<file path="src/rtl/router_scheduler_if.sv">
// Handshake bundle between the scheduler, its requesters and the shared router.
// master: scheduler side (drives grants, router trigger, completion report).
// slave: environment side (drives jobs and router status).
interface router_scheduler_if #(
  parameter int NumReq    = 4,
  parameter int AddrWidth = 5,
  parameter int IdWidth   = 2,
  parameter int CntWidth  = 6
);
  logic [NumReq-1:0]           reqValid;
  logic [NumReq-1:0]           reqReady;
  logic [NumReq*AddrWidth-1:0] reqStartAddr;
  logic [NumReq*AddrWidth-1:0] reqFinalAddr;
  logic                        routeEn;
  logic [AddrWidth-1:0]        routeStartAddr;
  logic [AddrWidth-1:0]        routeFinalAddr;
  logic                        routeFinished;
  logic                        routeRoutingOutput;
  logic                        doneValid;
  logic [IdWidth-1:0]          doneId;
  logic [1:0]                  doneErr;
  logic [CntWidth-1:0]         doneVecCount;
  logic                        busy;

  modport master (
    input  reqValid, reqStartAddr, reqFinalAddr, routeFinished, routeRoutingOutput,
    output reqReady, routeEn, routeStartAddr, routeFinalAddr,
           doneValid, doneId, doneErr, doneVecCount, busy
  );

  modport slave (
    output reqValid, reqStartAddr, reqFinalAddr, routeFinished, routeRoutingOutput,
    input  reqReady, routeEn, routeStartAddr, routeFinalAddr,
           doneValid, doneId, doneErr, doneVecCount, busy
  );
endinterface

</file>
<file path="src/rtl/router_scheduler.sv">
// Round-robin scheduler sharing one router among NumReq requesters; reports per-job completion.
// Latency: grant in IDLE, routeEn the cycle after accept, report one cycle after router finished edge.
// Backpressure: only one job in flight; reqReady is offered only in IDLE, to a single requester.
// Optional WAIT watchdog enabled by macro ROUTER_SCHED_TIMEOUT_EN.
module router_scheduler #(
  parameter int NumReq        = 4,
  parameter int Depth         = 32,
  parameter int AddrWidth     = $clog2(Depth),
  parameter int IdWidth       = $clog2(NumReq),
  parameter int CntWidth      = AddrWidth + 1,
  parameter int TimeoutCycles = 1024
) (
  input logic               clk,
  input logic               rst,
  router_scheduler_if.master bus
);

  localparam logic [1:0] IDLE   = 2'd0;
  localparam logic [1:0] ISSUE  = 2'd1;
  localparam logic [1:0] WAIT   = 2'd2;
  localparam logic [1:0] REPORT = 2'd3;

  localparam logic [1:0] ERR_OK      = 2'b00;
  localparam logic [1:0] ERR_RANGE   = 2'b01;
  localparam logic [1:0] ERR_TIMEOUT = 2'b10;

  logic [1:0]           state;
  logic [IdWidth-1:0]   rr_ptr;
  logic [IdWidth-1:0]   grant;
  logic [IdWidth-1:0]   cand;
  logic                 grant_found;
  logic [AddrWidth-1:0] grant_start;
  logic [AddrWidth-1:0] grant_final;
  logic [IdWidth-1:0]   job_id;
  logic [AddrWidth-1:0] start_q;
  logic [AddrWidth-1:0] final_q;
  logic [CntWidth-1:0]  vec_cnt;
  logic [1:0]           err_q;
  logic                 finished_q;
  logic                 routing_q;
  logic                 finished_rise;
  logic                 routing_rise;
  logic                 take;
  logic                 timeout_hit;

  // Round-robin search from rr_ptr upward with wrap, plus address mux for the winner
  always_comb begin
    grant       = '0;
    grant_found = 1'b0;
    cand        = rr_ptr;
    grant_start = '0;
    grant_final = '0;
    for (int k = 0; k < NumReq; k++) begin
      if (!grant_found && bus.reqValid[cand]) begin
        grant       = cand;
        grant_found = 1'b1;
      end
      cand = (cand == IdWidth'(NumReq - 1)) ? '0 : cand + 1'b1;
    end
    for (int i = 0; i < NumReq; i++) begin
      if (grant == IdWidth'(i)) begin
        grant_start = bus.reqStartAddr[i*AddrWidth +: AddrWidth];
        grant_final = bus.reqFinalAddr[i*AddrWidth +: AddrWidth];
      end
    end
  end

  // Accept only in IDLE; reset forces the grant off even though the FSM already reads IDLE
  assign take = (state == IDLE) && grant_found && !rst;

  // One-hot ready toward the granted requester
  always_comb begin
    bus.reqReady = '0;
    if (take) bus.reqReady[grant] = 1'b1;
  end

  // Edge detectors on the router status levels (a stale finished level must not complete a job)
  always_ff @(posedge clk or posedge rst) begin
    if (rst) begin
      finished_q <= 1'b0;
      routing_q  <= 1'b0;
    end else begin
      finished_q <= bus.routeFinished;
      routing_q  <= bus.routeRoutingOutput;
    end
  end

  assign finished_rise = bus.routeFinished & ~finished_q;
  assign routing_rise  = bus.routeRoutingOutput & ~routing_q;

`ifdef ROUTER_SCHED_TIMEOUT_EN
  localparam int TW = $clog2(TimeoutCycles + 1);
  logic [TW-1:0] wait_cnt;

  // WAIT-cycle watchdog, zero on entry to WAIT
  always_ff @(posedge clk or posedge rst) begin
    if (rst)                wait_cnt <= '0;
    else if (state == WAIT) wait_cnt <= wait_cnt + 1'b1;
    else                    wait_cnt <= '0;
  end

  assign timeout_hit = (wait_cnt == TW'(TimeoutCycles - 1));
`else
  logic unused_timeout;
  assign unused_timeout = (TimeoutCycles != 0);
  assign timeout_hit    = 1'b0;
`endif

  // Job FSM: accept, trigger, track completion, report and advance the round-robin pointer
  always_ff @(posedge clk or posedge rst) begin
    if (rst) begin
      state   <= IDLE;
      rr_ptr  <= '0;
      job_id  <= '0;
      start_q <= '0;
      final_q <= '0;
      vec_cnt <= '0;
      err_q   <= ERR_OK;
    end else begin
      case (state)
        IDLE: begin
          if (take) begin
            job_id  <= grant;
            start_q <= grant_start;
            final_q <= grant_final;
            vec_cnt <= '0;
            if (grant_final < grant_start) begin
              err_q <= ERR_RANGE;
              state <= REPORT;
            end else begin
              err_q <= ERR_OK;
              state <= ISSUE;
            end
          end
        end
        ISSUE: state <= WAIT;
        WAIT: begin
          // A vector edge coinciding with the finished edge still lands in this report
          if (routing_rise && (vec_cnt != '1)) vec_cnt <= vec_cnt + 1'b1;
          if (finished_rise) begin
            err_q <= ERR_OK;
            state <= REPORT;
          end else if (timeout_hit) begin
            err_q <= ERR_TIMEOUT;
            state <= REPORT;
          end
        end
        REPORT: begin
          rr_ptr <= (job_id == IdWidth'(NumReq - 1)) ? '0 : job_id + 1'b1;
          state  <= IDLE;
        end
        default: state <= IDLE;
      endcase
    end
  end

  assign bus.routeEn        = (state == ISSUE);
  assign bus.routeStartAddr = start_q;
  assign bus.routeFinalAddr = final_q;
  assign bus.doneValid      = (state == REPORT);
  assign bus.doneId         = job_id;
  assign bus.doneErr        = err_q;
  assign bus.doneVecCount   = vec_cnt;
  assign bus.busy           = (state != IDLE);

endmodule

</file>
<file path="src/flat_wrapper.sv">
// flat-port wrapper written by rule: the top's interface ports become plain ports
module router_scheduler_flat 
#(
  parameter int NumReq        = 4,
  parameter int Depth         = 32,
  parameter int AddrWidth     = $clog2(Depth),
  parameter int IdWidth       = $clog2(NumReq),
  parameter int CntWidth      = AddrWidth + 1,
  parameter int TimeoutCycles = 1024
)
  (clk, rst, bus_reqValid, bus_reqStartAddr, bus_reqFinalAddr, bus_routeFinished, bus_routeRoutingOutput, bus_reqReady, bus_routeEn, bus_routeStartAddr, bus_routeFinalAddr, bus_doneValid, bus_doneId, bus_doneErr, bus_doneVecCount, bus_busy);
  router_scheduler_if #(.NumReq(NumReq), .AddrWidth(AddrWidth), .IdWidth(IdWidth), .CntWidth(CntWidth)) bus_i ();
  input logic clk;
  input logic rst;
  input wire logic [$bits(bus_i.reqValid)-1:0] bus_reqValid;
  input wire logic [$bits(bus_i.reqStartAddr)-1:0] bus_reqStartAddr;
  input wire logic [$bits(bus_i.reqFinalAddr)-1:0] bus_reqFinalAddr;
  input wire logic [$bits(bus_i.routeFinished)-1:0] bus_routeFinished;
  input wire logic [$bits(bus_i.routeRoutingOutput)-1:0] bus_routeRoutingOutput;
  output wire logic [$bits(bus_i.reqReady)-1:0] bus_reqReady;
  output wire logic [$bits(bus_i.routeEn)-1:0] bus_routeEn;
  output wire logic [$bits(bus_i.routeStartAddr)-1:0] bus_routeStartAddr;
  output wire logic [$bits(bus_i.routeFinalAddr)-1:0] bus_routeFinalAddr;
  output wire logic [$bits(bus_i.doneValid)-1:0] bus_doneValid;
  output wire logic [$bits(bus_i.doneId)-1:0] bus_doneId;
  output wire logic [$bits(bus_i.doneErr)-1:0] bus_doneErr;
  output wire logic [$bits(bus_i.doneVecCount)-1:0] bus_doneVecCount;
  output wire logic [$bits(bus_i.busy)-1:0] bus_busy;
  assign bus_i.reqValid = bus_reqValid;
  assign bus_i.reqStartAddr = bus_reqStartAddr;
  assign bus_i.reqFinalAddr = bus_reqFinalAddr;
  assign bus_i.routeFinished = bus_routeFinished;
  assign bus_i.routeRoutingOutput = bus_routeRoutingOutput;
  assign bus_reqReady = bus_i.reqReady;
  assign bus_routeEn = bus_i.routeEn;
  assign bus_routeStartAddr = bus_i.routeStartAddr;
  assign bus_routeFinalAddr = bus_i.routeFinalAddr;
  assign bus_doneValid = bus_i.doneValid;
  assign bus_doneId = bus_i.doneId;
  assign bus_doneErr = bus_i.doneErr;
  assign bus_doneVecCount = bus_i.doneVecCount;
  assign bus_busy = bus_i.busy;
  router_scheduler #(.NumReq(NumReq), .Depth(Depth), .AddrWidth(AddrWidth), .IdWidth(IdWidth), .CntWidth(CntWidth), .TimeoutCycles(TimeoutCycles)) u_core (.clk(clk), .rst(rst), .bus(bus_i));
endmodule
</file>
<file path="config.mk">
export PLATFORM = asap7
export DESIGN_NAME = router_scheduler_flat
export DESIGN_NICKNAME = d
export VERILOG_FILES = /design/src/rtl/router_scheduler_if.sv /design/src/rtl/router_scheduler.sv /design/src/flat_wrapper.sv
export SDC_FILE = /design/constraint.sdc
export NUM_CORES = 1
export LEC_CHECK = 0
export ABC_AREA = 0
export BUFFER_PORTS_ARGS = -buffer_cell BUFx2_ASAP7_75t_R
export CELL_PAD_IN_SITES_DETAIL_PLACEMENT = 0
export CELL_PAD_IN_SITES_GLOBAL_PLACEMENT = 1
export CORE_MARGIN = 1
export CORE_UTILIZATION = 34
export CORNER = WC
export DETAILED_ROUTE_END_ITERATION = 12
export PLACE_DENSITY_LB_ADDON = 0.15
export SLEW_MARGIN = 20
export SYNTH_ARGS = -nofsm -noshare
export SYNTH_HDL_FRONTEND = slang
export SYNTH_SLANG_ARGS = --single-unit
</file>
<file path="constraint.sdc">
# times in ps, capacitances in fF
create_clock -name clk -period 605 [get_ports clk]
set_clock_uncertainty 20 [all_clocks]
set_input_delay 121 -clock clk [delete_from_list [all_inputs] [get_ports clk]]
set_output_delay 121 -clock clk [all_outputs]
set_load 0.5 [all_outputs]
</file>
==> impl_metrics.toml, run 1 <==
[sta]
finalHoldViolations = 0
fmax_ghz = 1.702
finalCritPeriodShare = 0.9709
setup_viol = 0
fin_ws_ps = 17.60
maxSlewHeadroom = 0.4847
hold_slack_ps = 14.08
worst_pin_slew_ps = 164.9
fin_tns_setup_ps = 0
slew_viol_final = 0
fin_crit_ps = 587.4
grt_setup_unrepaired = "false"

[critical_path]
cp-start-kind = "flop"
critical_path_class = "flop to output pin"
cp_data_required_time_ps = 464
cp.arrival_ps = 446
r2r_setup_slack_ps = 41
cp_max_fo = 4
cp-end-kind = "output pin"

[global_routing]
grt_pass1_vias = 2231
overflow = 0
grt_usage = 0.06544
grt_max_degree = 26
grt_pass1_wl_um = 980

[cts]
cts_buffer_depth = 2
clk_latency_ps = 75
htreeDepth = 1
numCtsBuffers = 3
clock_sinks = 25
cts-root-buf = "BUFx2"
cts_tree = "done"
hold_buffers = 0
clkTransAtPathRegs_ps = 68

[detailed_routing]
wirelength_um = 611
drt-vias-per-instance = 5.906
vias = 2262
routed.top_layer = "M5"
drt-initial-drc-count = 29
first_pass_iters = 3
drc = 0
wl_m2_um = 243
wl_per_cell_um = 1.595
m3_length_um = 263
wl_m4_um = 65
final_antenna_net_count = 0

[synthesis]
syn_area_um2 = 26.22
synth_top_area_frac = 0.3615
ys_seq_elements = 25
ys.flop_type = "DFFASRHQNx1"
synthCells = 222
synth_top_area_cell = "DFFASRHQNx1"
synth_cell_types = 32
yosysSeqAreaShare = 0.3615
synth_commonest_cells = "INVx1 (46), AND3x1 (30), DFFASRHQNx1 (25), OR3x1 (20), NOR2x1 (16)"
async_flop_share = 1.000
ys_top_cells_by_area = "DFFASRHQNx1 (36%), AND3x1 (10%), INVx1 (7.7%), OR3x1 (6.7%), NOR2x1 (5.3%)"
avgSynthCellArea_um2 = 0.1181
ys_warn_count = 1
yosysMostFrequentCell = "INVx1"

[power]
p_leak_nw = 346.5
power.total_uw = 240.1
peakVddDrop_mv = 1.655
power_density_nw_per_um2 = 6872

[die]
die-area_um2 = 116.2
start_util = 0.3468
core_area_um2 = 75.58
die_w_um = 10.78
fp.dieH_um = 10.78
ioPinCount = 75
rows = 32

[placed_design]
place_inst = 379
routabilityCongestion = 0.5199
hpwlAfterDp_um = 493
post-place-ws_ps = 4.809
port_buffers = 73

[cells_and_area]
n_antenna_cell = 0
drive_gt1_frac = 0.3542
nNetsFinal = 368
syn2layout_area_growth_pct = 33.26
stdcell_count = 383

[outcome]
outcome = "finished clean"

[min_path]
min_path_type = "primary input to flop"

[flow_run]
maxCapViolations = 0
## final cells by class
class	count	area (um2)
fillers	458	40.65
multi-input cells	136	13.66
tie cells	26	1.137
well taps	64	1.866
clock buffers	4	0.4228
repair buffers	82	6.342
inverters	46	2.027
flip-flops and latches	25	9.477
## placed cells by master, fill, tap and decap left out, types with 2 or more instances in the layout
master	Yosys	routed
OAI21x1	3	3
OR2x2	2	2
AND2x2	7	6
AO32x1	2	2
NAND2x1	2	2
NOR2x1	16	16
OR4x1	7	7
AO21x1	11	11
BUFx6f	1	5
AOI21x1	7	7
OA22x2	3	3
AND4x1	6	6
AO221x1	2	2
TIEHIx1	1	25
BUFx2	11	80
OR3x1	20	20
INVx1	46	45
OA21x2	8	8
DFFASRHQNx1	25	25
AND3x1	30	30
## worst max-delay path, stage by stage (launching register included)
cell	delay [ps]
DFFASRHQNx1	125
AND2x2	45
AO21x1	41
AO222x2	70
AND2x4	33
AND2x2	29
BUFx2	28
## through the flow
step                        util  instance area [um2]
after CTS                 0.4614                34.88
after global routing      0.4622                34.93
after detailed placement  0.4558                34.45
after global placement    0.4558                34.45
after floorplan                -                27.28
final                     0.4622                34.93
## repair_timing
item,4_1_cts,5_1_grt
setup buffers,0,0
endpoints found under the setup margin,0,2
gates resized for setup,0,1
## registers in the layout, summed over array words and instances, names as in the netlist
| signal | cells |
|---|---|
| u_core.bus.routeFinalAddr | 5 |
| u_core.state | 2 |
| u_core.rr_ptr | 2 |
| u_core.bus.doneVecCount | 6 |
| u_core.bus.routeStartAddr | 5 |
| u_core.routing_q | 1 |
| u_core.finished_q | 1 |
| u_core.bus.doneErr | 1 |
| u_core.bus.doneId | 2 |
## where the power goes
part / switching [mW] / internal, mW / leakage [nW] / total [mW]
sequential: 0.0129 / 0.0559 / 57.3 / 0.0689
combinational: 0.0715 / 0.0787 / 282 / 0.150
clock: 0.0113 / 0.00945 / 7.07 / 0.0207
total: 0.0956 / 0.144 / 347 / 0.240
## metal layers
metal	GRT usage	up-vias
M7	0	-
M6	0	0
M5	0.03074	0
M4	0.02959	44
M3	0.1188	132
M2	0.1445	1169
M1	-	917
## path summary, 6_finish.rpt
kind                                                          startpoint                                  endpoint  depth (start not counted)
worst max-delay path                        u_core.rr_ptr[1]$_DFFE_PP0P_                           bus_reqReady[0]                          6
worst min-delay path                              bus_routeRoutingOutput                u_core.routing_q$_DFF_PP0_                          1
worst max register to register              u_core.rr_ptr[1]$_DFFE_PP0P_               u_core.state[1]$_DFFE_PP0P_                          9
worst min register to register  u_core.bus.routeFinalAddr[2]$_DFFE_PP0P_  u_core.bus.routeFinalAddr[2]$_DFFE_PP0P_                          2
max in group asynchronous                                            rst  u_core.bus.routeStartAddr[4]$_DFFE_PP0P_                          3
min in group asynchronous                                            rst    u_core.bus.doneVecCount[4]$_DFFE_PP0P_                          3
## logic make-up after synthesis
family                    after synthesis  share of synthesized area
and+or+nand+nor                        92                     0.3165
buffers and inverters                  59                     0.1162
AOI/OAI and AO/OA                      42                     0.1902
DFF                                    25                     0.3615
xor gates and xnor gates                2                    0.01224
other                                   2                   0.003337
(Power assumes the default switching activity.)
==> run 2: changes to the inputs <==
--- a/config.mk
+++ b/config.mk
@@ -10,10 +10,11 @@
 export CELL_PAD_IN_SITES_DETAIL_PLACEMENT = 0
 export CELL_PAD_IN_SITES_GLOBAL_PLACEMENT = 1
 export CORE_MARGIN = 1
-export CORE_UTILIZATION = 34
+export CORE_UTILIZATION = 35
 export CORNER = WC
+export CTS_BUF_LIST = BUFx8_ASAP7_75t_R
 export DETAILED_ROUTE_END_ITERATION = 12
-export PLACE_DENSITY_LB_ADDON = 0.15
+export PLACE_DENSITY_LB_ADDON = 0.1
 export SLEW_MARGIN = 20
 export SYNTH_ARGS = -nofsm -noshare
 export SYNTH_HDL_FRONTEND = slang
==> constraint.sdc (replaced) <==
# times in ps, capacitances in fF
create_clock -name clk -period 605 [get_ports clk]
set_clock_uncertainty 20 [all_clocks]
set_input_delay 121 -clock clk [delete_from_list [all_inputs] [get_ports clk]]
set_output_delay 121 -clock clk [all_outputs]
set_load 2 [all_outputs]
==> impl_metrics.toml, run 2 (synthesized netlist as in run 1, its figures left out) <==
[outcome]
outcome = "finished clean"

[global_routing]
overflow = 0
grt_pass1_vias = 2169
grt_pass1_wl_um = 975
grt_max_degree = 31
grt_usage = 0.06640

[cts]
clock_sinks = 25
postCtsSetupBuffers = 0
cts_tree = "done"
cts-root-buf = "BUFx8"
cts_buffer_depth = 2
hold_buffers = 0
numCtsBuffers = 3
clkTransAtPathRegs_ps = 25
htreeDepth = 1
cts.repair.resized = 0
clk_latency_ps = 65

[cells_and_area]
final_area_um2 = 34.89
stdcell_count = 380
syn2layout_area_growth_pct = 33.09
drive_gt1_frac = 0.3491
nNetsFinal = 367
n_antenna_cell = 0
final_core_util = 0.4855
layout_commonest_cell = "BUFx2"
largest_reg_flops = 6
final_cell_mix = "BUFx2 (76), INVx1 (46), AND3x1 (30)"

[power]
p_sw_frac = 0.4099
comb_power_share = 0.627
p_clk_frac = 0.099
power_density_nw_per_um2 = 7209
p_leak_nw = 346.3
p_sw_uw = 103.1
p_seq_frac = 0.275
power.total_uw = 251.5
peakVddDrop_mv = 1.419
intPower_uw = 148.1

[placed_design]
place_inst = 376
post-place-ws_ps = 6.401
port_buffers = 73
hpwlAfterDp_um = 483.5
place_area_um2 = 34.32
routabilityCongestion = 0.5162

[sta]
fin_ws_ps = 28.32
worst_pin_slew_ps = 167.0
hold_slack_ps = 37.39
finalHoldViolations = 0
finalCritPeriodShare = 0.9532
fmax_ghz = 1.734
setup_viol = 0
fin_tns_setup_ps = 0
slew_viol_final = 0
fin_crit_ps = 576.7
grt_setup_unrepaired = "false"
maxSlewHeadroom = 0.4780

[min_path]
min_path_type = "primary input to flop"

[die]
rows = 31
ioPinCount = 75
die-area_um2 = 113.5
die_w_um = 10.65
start_util = 0.3648
core_area_um2 = 71.86
fp.dieH_um = 10.65

[critical_path]
cp.arrival_ps = 436
cp-start-kind = "flop"
r2r-start = "u_core.rr_ptr[1]$_DFFE_PP0P_"
worstSetupEndpoint = "bus_reqReady[2]"
worst_r2r_path_depth = 9
r2r_setup_slack_ps = 40
cp-end-kind = "output pin"
cp_data_required_time_ps = 464
startpoint = "u_core.rr_ptr[1]$_DFFE_PP0P_"
worstReg2RegEnd = "u_core.bus.doneErr[0]$_DFFE_PP0P_"
critical_path_class = "flop to output pin"
cp_max_fo = 4

[detailed_routing]
drt-initial-drc-count = 29
vias = 2235
first_pass_iters = 2
wirelength_um = 598
drc = 0
final_antenna_net_count = 0
drt-vias-per-instance = 5.882
wl_per_cell_um = 1.574

[flow_run]
maxCapViolations = 0
[run 2: cell types whose count changed in the layout (fill, tap and decap cells not counted)]
cell    previous run  this run
BUFx10             1         0
AND2x2             6         7
BUFx2             80        76
INVx1             45        46
BUFx8              0         3
AND2x4             1         0
[run 2: final cells by class]
| class | instances | area [um2] |
|---|---|---|
| fill | 448 | 36.97 |
| multi-input combinational | 136 | 13.60 |
| sequential | 25 | 9.477 |
| timing repair buffer | 81 | 6.269 |
| inverter | 46 | 2.027 |
| tap | 62 | 1.808 |
| tie | 26 | 1.137 |
| clock buffer | 3 | 0.5249 |
| clock inverter | 1 | 0.04374 |
[run 2: power groups by stage]
stage | Sequential, mW | Combinational [mW] | Clock (mW)
finish | 0.0691 | 0.158 | 0.0248
detailed placement | 0.0698 | 0.159 | 0
floorplan | 0.0684 | 0.124 | 0
global placement | 0.0698 | 0.159 | 0
CTS | 0.0691 | 0.159 | 0.0249
global route | 0.0704 | 0.167 | 0.0259
[run 2: worst min-delay path by stage]
stage,from,endpoint,slack [ps],cells after the start
after floorplan,u_core.bus.doneId[0]$_DFFE_PP0P_,u_core.bus.doneId[0]$_DFFE_PP0P_,73,1
after global placement,u_core.bus.doneId[0]$_DFFE_PP0P_,u_core.bus.doneId[0]$_DFFE_PP0P_,81,1
after detailed placement,u_core.bus.doneId[0]$_DFFE_PP0P_,u_core.bus.doneId[0]$_DFFE_PP0P_,82,1
after CTS,bus_routeRoutingOutput,u_core.routing_q$_DFF_PP0_,37,1
after global routing,bus_routeRoutingOutput,u_core.routing_q$_DFF_PP0_,37,1
final,bus_routeRoutingOutput,u_core.routing_q$_DFF_PP0_,37,1
[run 2: worst max-delay path, cell delays in order, from the launching register on]
cell and delay, ps:
DFFASRHQNx1 112, AND2x2 47, AO21x1 41, AO222x2 67
AND2x2 38, AND2x2 32, BUFx2 32
[run 2: layer usage]
metal / vias to the layer above / wire length, um / track usage / part of all wire
M6: 0 / 0 / 0 / 0
M5: 0 / 34 / 0.02588 / 0.057
M1: 914 / - / - / -
M3: 132 / 254 / 0.1194 / 0.42
M4: 37 / 69 / 0.03065 / 0.12
M2: 1152 / 240 / 0.1509 / 0.40
M7: - / 0 / 0 / 0
==> run 3: changes to the inputs <==
--- a/config.mk
+++ b/config.mk
@@ -14,7 +14,8 @@
 export CORNER = WC
 export CTS_BUF_LIST = BUFx8_ASAP7_75t_R
 export DETAILED_ROUTE_END_ITERATION = 12
-export PLACE_DENSITY_LB_ADDON = 0.1
+export HOLD_SLACK_MARGIN = 10.0
+export PLACE_DENSITY_LB_ADDON = 0.3
 export SLEW_MARGIN = 20
 export SYNTH_ARGS = -nofsm -noshare
 export SYNTH_HDL_FRONTEND = slang
==> impl_metrics.toml, run 3 (synthesized netlist as in run 1, its figures left out) <==
[placed_design]
port_buffers = 73
hpwlAfterDp_um = 471.2
routabilityCongestion = 0.5201

[cells_and_area]
drive_gt1_frac = 0.3522
largest_reg_flops = 6
fill_cells = 435
n_antenna_cell = 0
final_cell_mix = "BUFx2 (75), INVx1 (45), AND3x1 (30)"
multi_input_area_um2 = 13.60
syn2layout_area_growth_pct = 32.98
regArea_um2 = 9.477
layout_commonest_cell = "BUFx2"
final_core_util = 0.4851
nNetsFinal = 367

[critical_path]
cp_max_fo = 4
startpoint = "u_core.rr_ptr[1]$_DFFE_PP0P_"
critical_path_class = "flop to output pin"
cp-end-kind = "output pin"
cp-start-kind = "flop"
worst_path_most_repeated_cell = "AND2x2"
cp.arrival_ps = 434
r2r-start = "u_core.rr_ptr[1]$_DFFE_PP0P_"
crit_slowest_cell = "DFFASRHQNx1"
cp_data_required_time_ps = 464
critPathMaxStageDelay_ps = 113
path_cells = "AND2x2, AO21x1, AO222x2, AND2x2, AND2x2, BUFx2"

[die]
ioPinCount = 75
rows = 31
core_area_um2 = 71.86
fp.dieH_um = 10.65
start_util = 0.3648
die_w_um = 10.65
die-area_um2 = 113.5

[global_routing]
overflow = 0
grt_pass1_vias = 2194
grt_pass1_wl_um = 943
grt_usage = 0.06344
grt_max_degree = 31

[cts]
cts_buffer_depth = 2
numCtsBuffers = 3
cts.repair.resized = 0
hold_buffers = 0
cts-root-buf = "BUFx8"
htreeDepth = 1
cts_tree = "done"
postCtsSetupBuffers = 0
clock_sinks = 25
clk_latency_ps = 66
clkTransAtPathRegs_ps = 27

[power]
p_clk_frac = 0.101
p_seq_frac = 0.279
p_sw_frac = 0.4105
power.total_uw = 250.5
p_leak_nw = 345.7
intPower_uw = 147.3
peakVddDrop_mv = 1.425
comb_power_share = 0.620
p_sw_uw = 102.8
power_density_nw_per_um2 = 7187

[detailed_routing]
drt-initial-drc-count = 48
drc = 0
final_antenna_net_count = 0
first_pass_iters = 3
wirelength_um = 578
vias = 2249
drt-vias-per-instance = 5.918
wl_per_cell_um = 1.521

[sta]
slew_viol_final = 0
hold_slack_ps = 35.84
finalCritPeriodShare = 0.9510
grt_setup_unrepaired = "false"
finalHoldViolations = 0
fmax_ghz = 1.738
maxSlewHeadroom = 0.4816
worst_pin_slew_ps = 165.9
setup_viol = 0
fin_crit_ps = 575.3
fin_tns_setup_ps = 0

[flow_run]
maxCapViolations = 0

[min_path]
worstHoldStart = "bus_routeFinished"
min_path_type = "primary input to flop"

[outcome]
outcome = "finished clean"
run 3: changes by cell type in the layout (fill, tap and decap cells not counted):
cell,previous run,this run
INVx1,46,45
BUFx6f,5,4
INVx2,1,2
BUFx2,76,75
BUFx3,0,2
run 3: layout make-up:
cell class / instances / share of cell area
Clock buffer: 3 / 0.01506
Clock inverter: 1 / 0.001673
Inverter: 46 / 0.05813
Multi-Input combinational cell: 136 / 0.3902
Sequential cell: 25 / 0.2719
Tap cell: 62 / 0.05186
Tie cell: 26 / 0.03262
Timing Repair Buffer: 81 / 0.1786
run 3: stage by stage:
stage,worst slack [ps],area [um2],cells
finish,29.67,34.86,380
global placement,10.20,34.28,376
detailed placement,6.323,34.28,376
global route,8.761,34.86,380
CTS,29.14,34.86,380
floorplan,28.44,27.28,246
run 3: final timing paths:
check                           depth (start not counted)                                  endpoint  slack, ps
worst max-delay path                                    6                           bus_reqReady[2]         30
worst min register to register                          1          u_core.bus.doneId[0]$_DFFE_PP0P_         81
max in group asynchronous                               3  u_core.bus.routeStartAddr[3]$_DFFE_PP0P_        419
worst min-delay path                                    1               u_core.finished_q$_DFF_PP0_         36
min in group asynchronous                               3  u_core.bus.routeStartAddr[0]$_DFFE_PP0P_        106
worst max register to register                          9         u_core.bus.doneErr[0]$_DFFE_PP0P_         32
run 3: routing by layer:
layer  GRT usage  share of wire  vias to the layer above  wire length (um)
M3        0.1133           0.44                      132               254
M5       0.02551          0.054                        0                31
M2        0.1468           0.40                     1168               231
M7             0              0                        -                 0
M6             0              0                        0                 0
M1             -              -                      914                 -
M4       0.02705           0.10                       35                60
run 3: power groups by stage:
stage / sequential (mW) / clock (mW) / combinational (mW)
floorplan: 0.0684 / 0 / 0.124
CTS: 0.0701 / 0.0256 / 0.156
global route: 0.0710 / 0.0270 / 0.164
detailed placement: 0.0708 / 0 / 0.156
finish: 0.0699 / 0.0254 / 0.155
global placement: 0.0706 / 0 / 0.156
run 3: critical path: cells and delay by family (launching register included):
family | cells | cell delay, ps
and+or+nand+nor | 3 | 114
DFF | 1 | 113
buffers and inverters | 1 | 32
AOI/OAI and AO/OA | 2 | 107
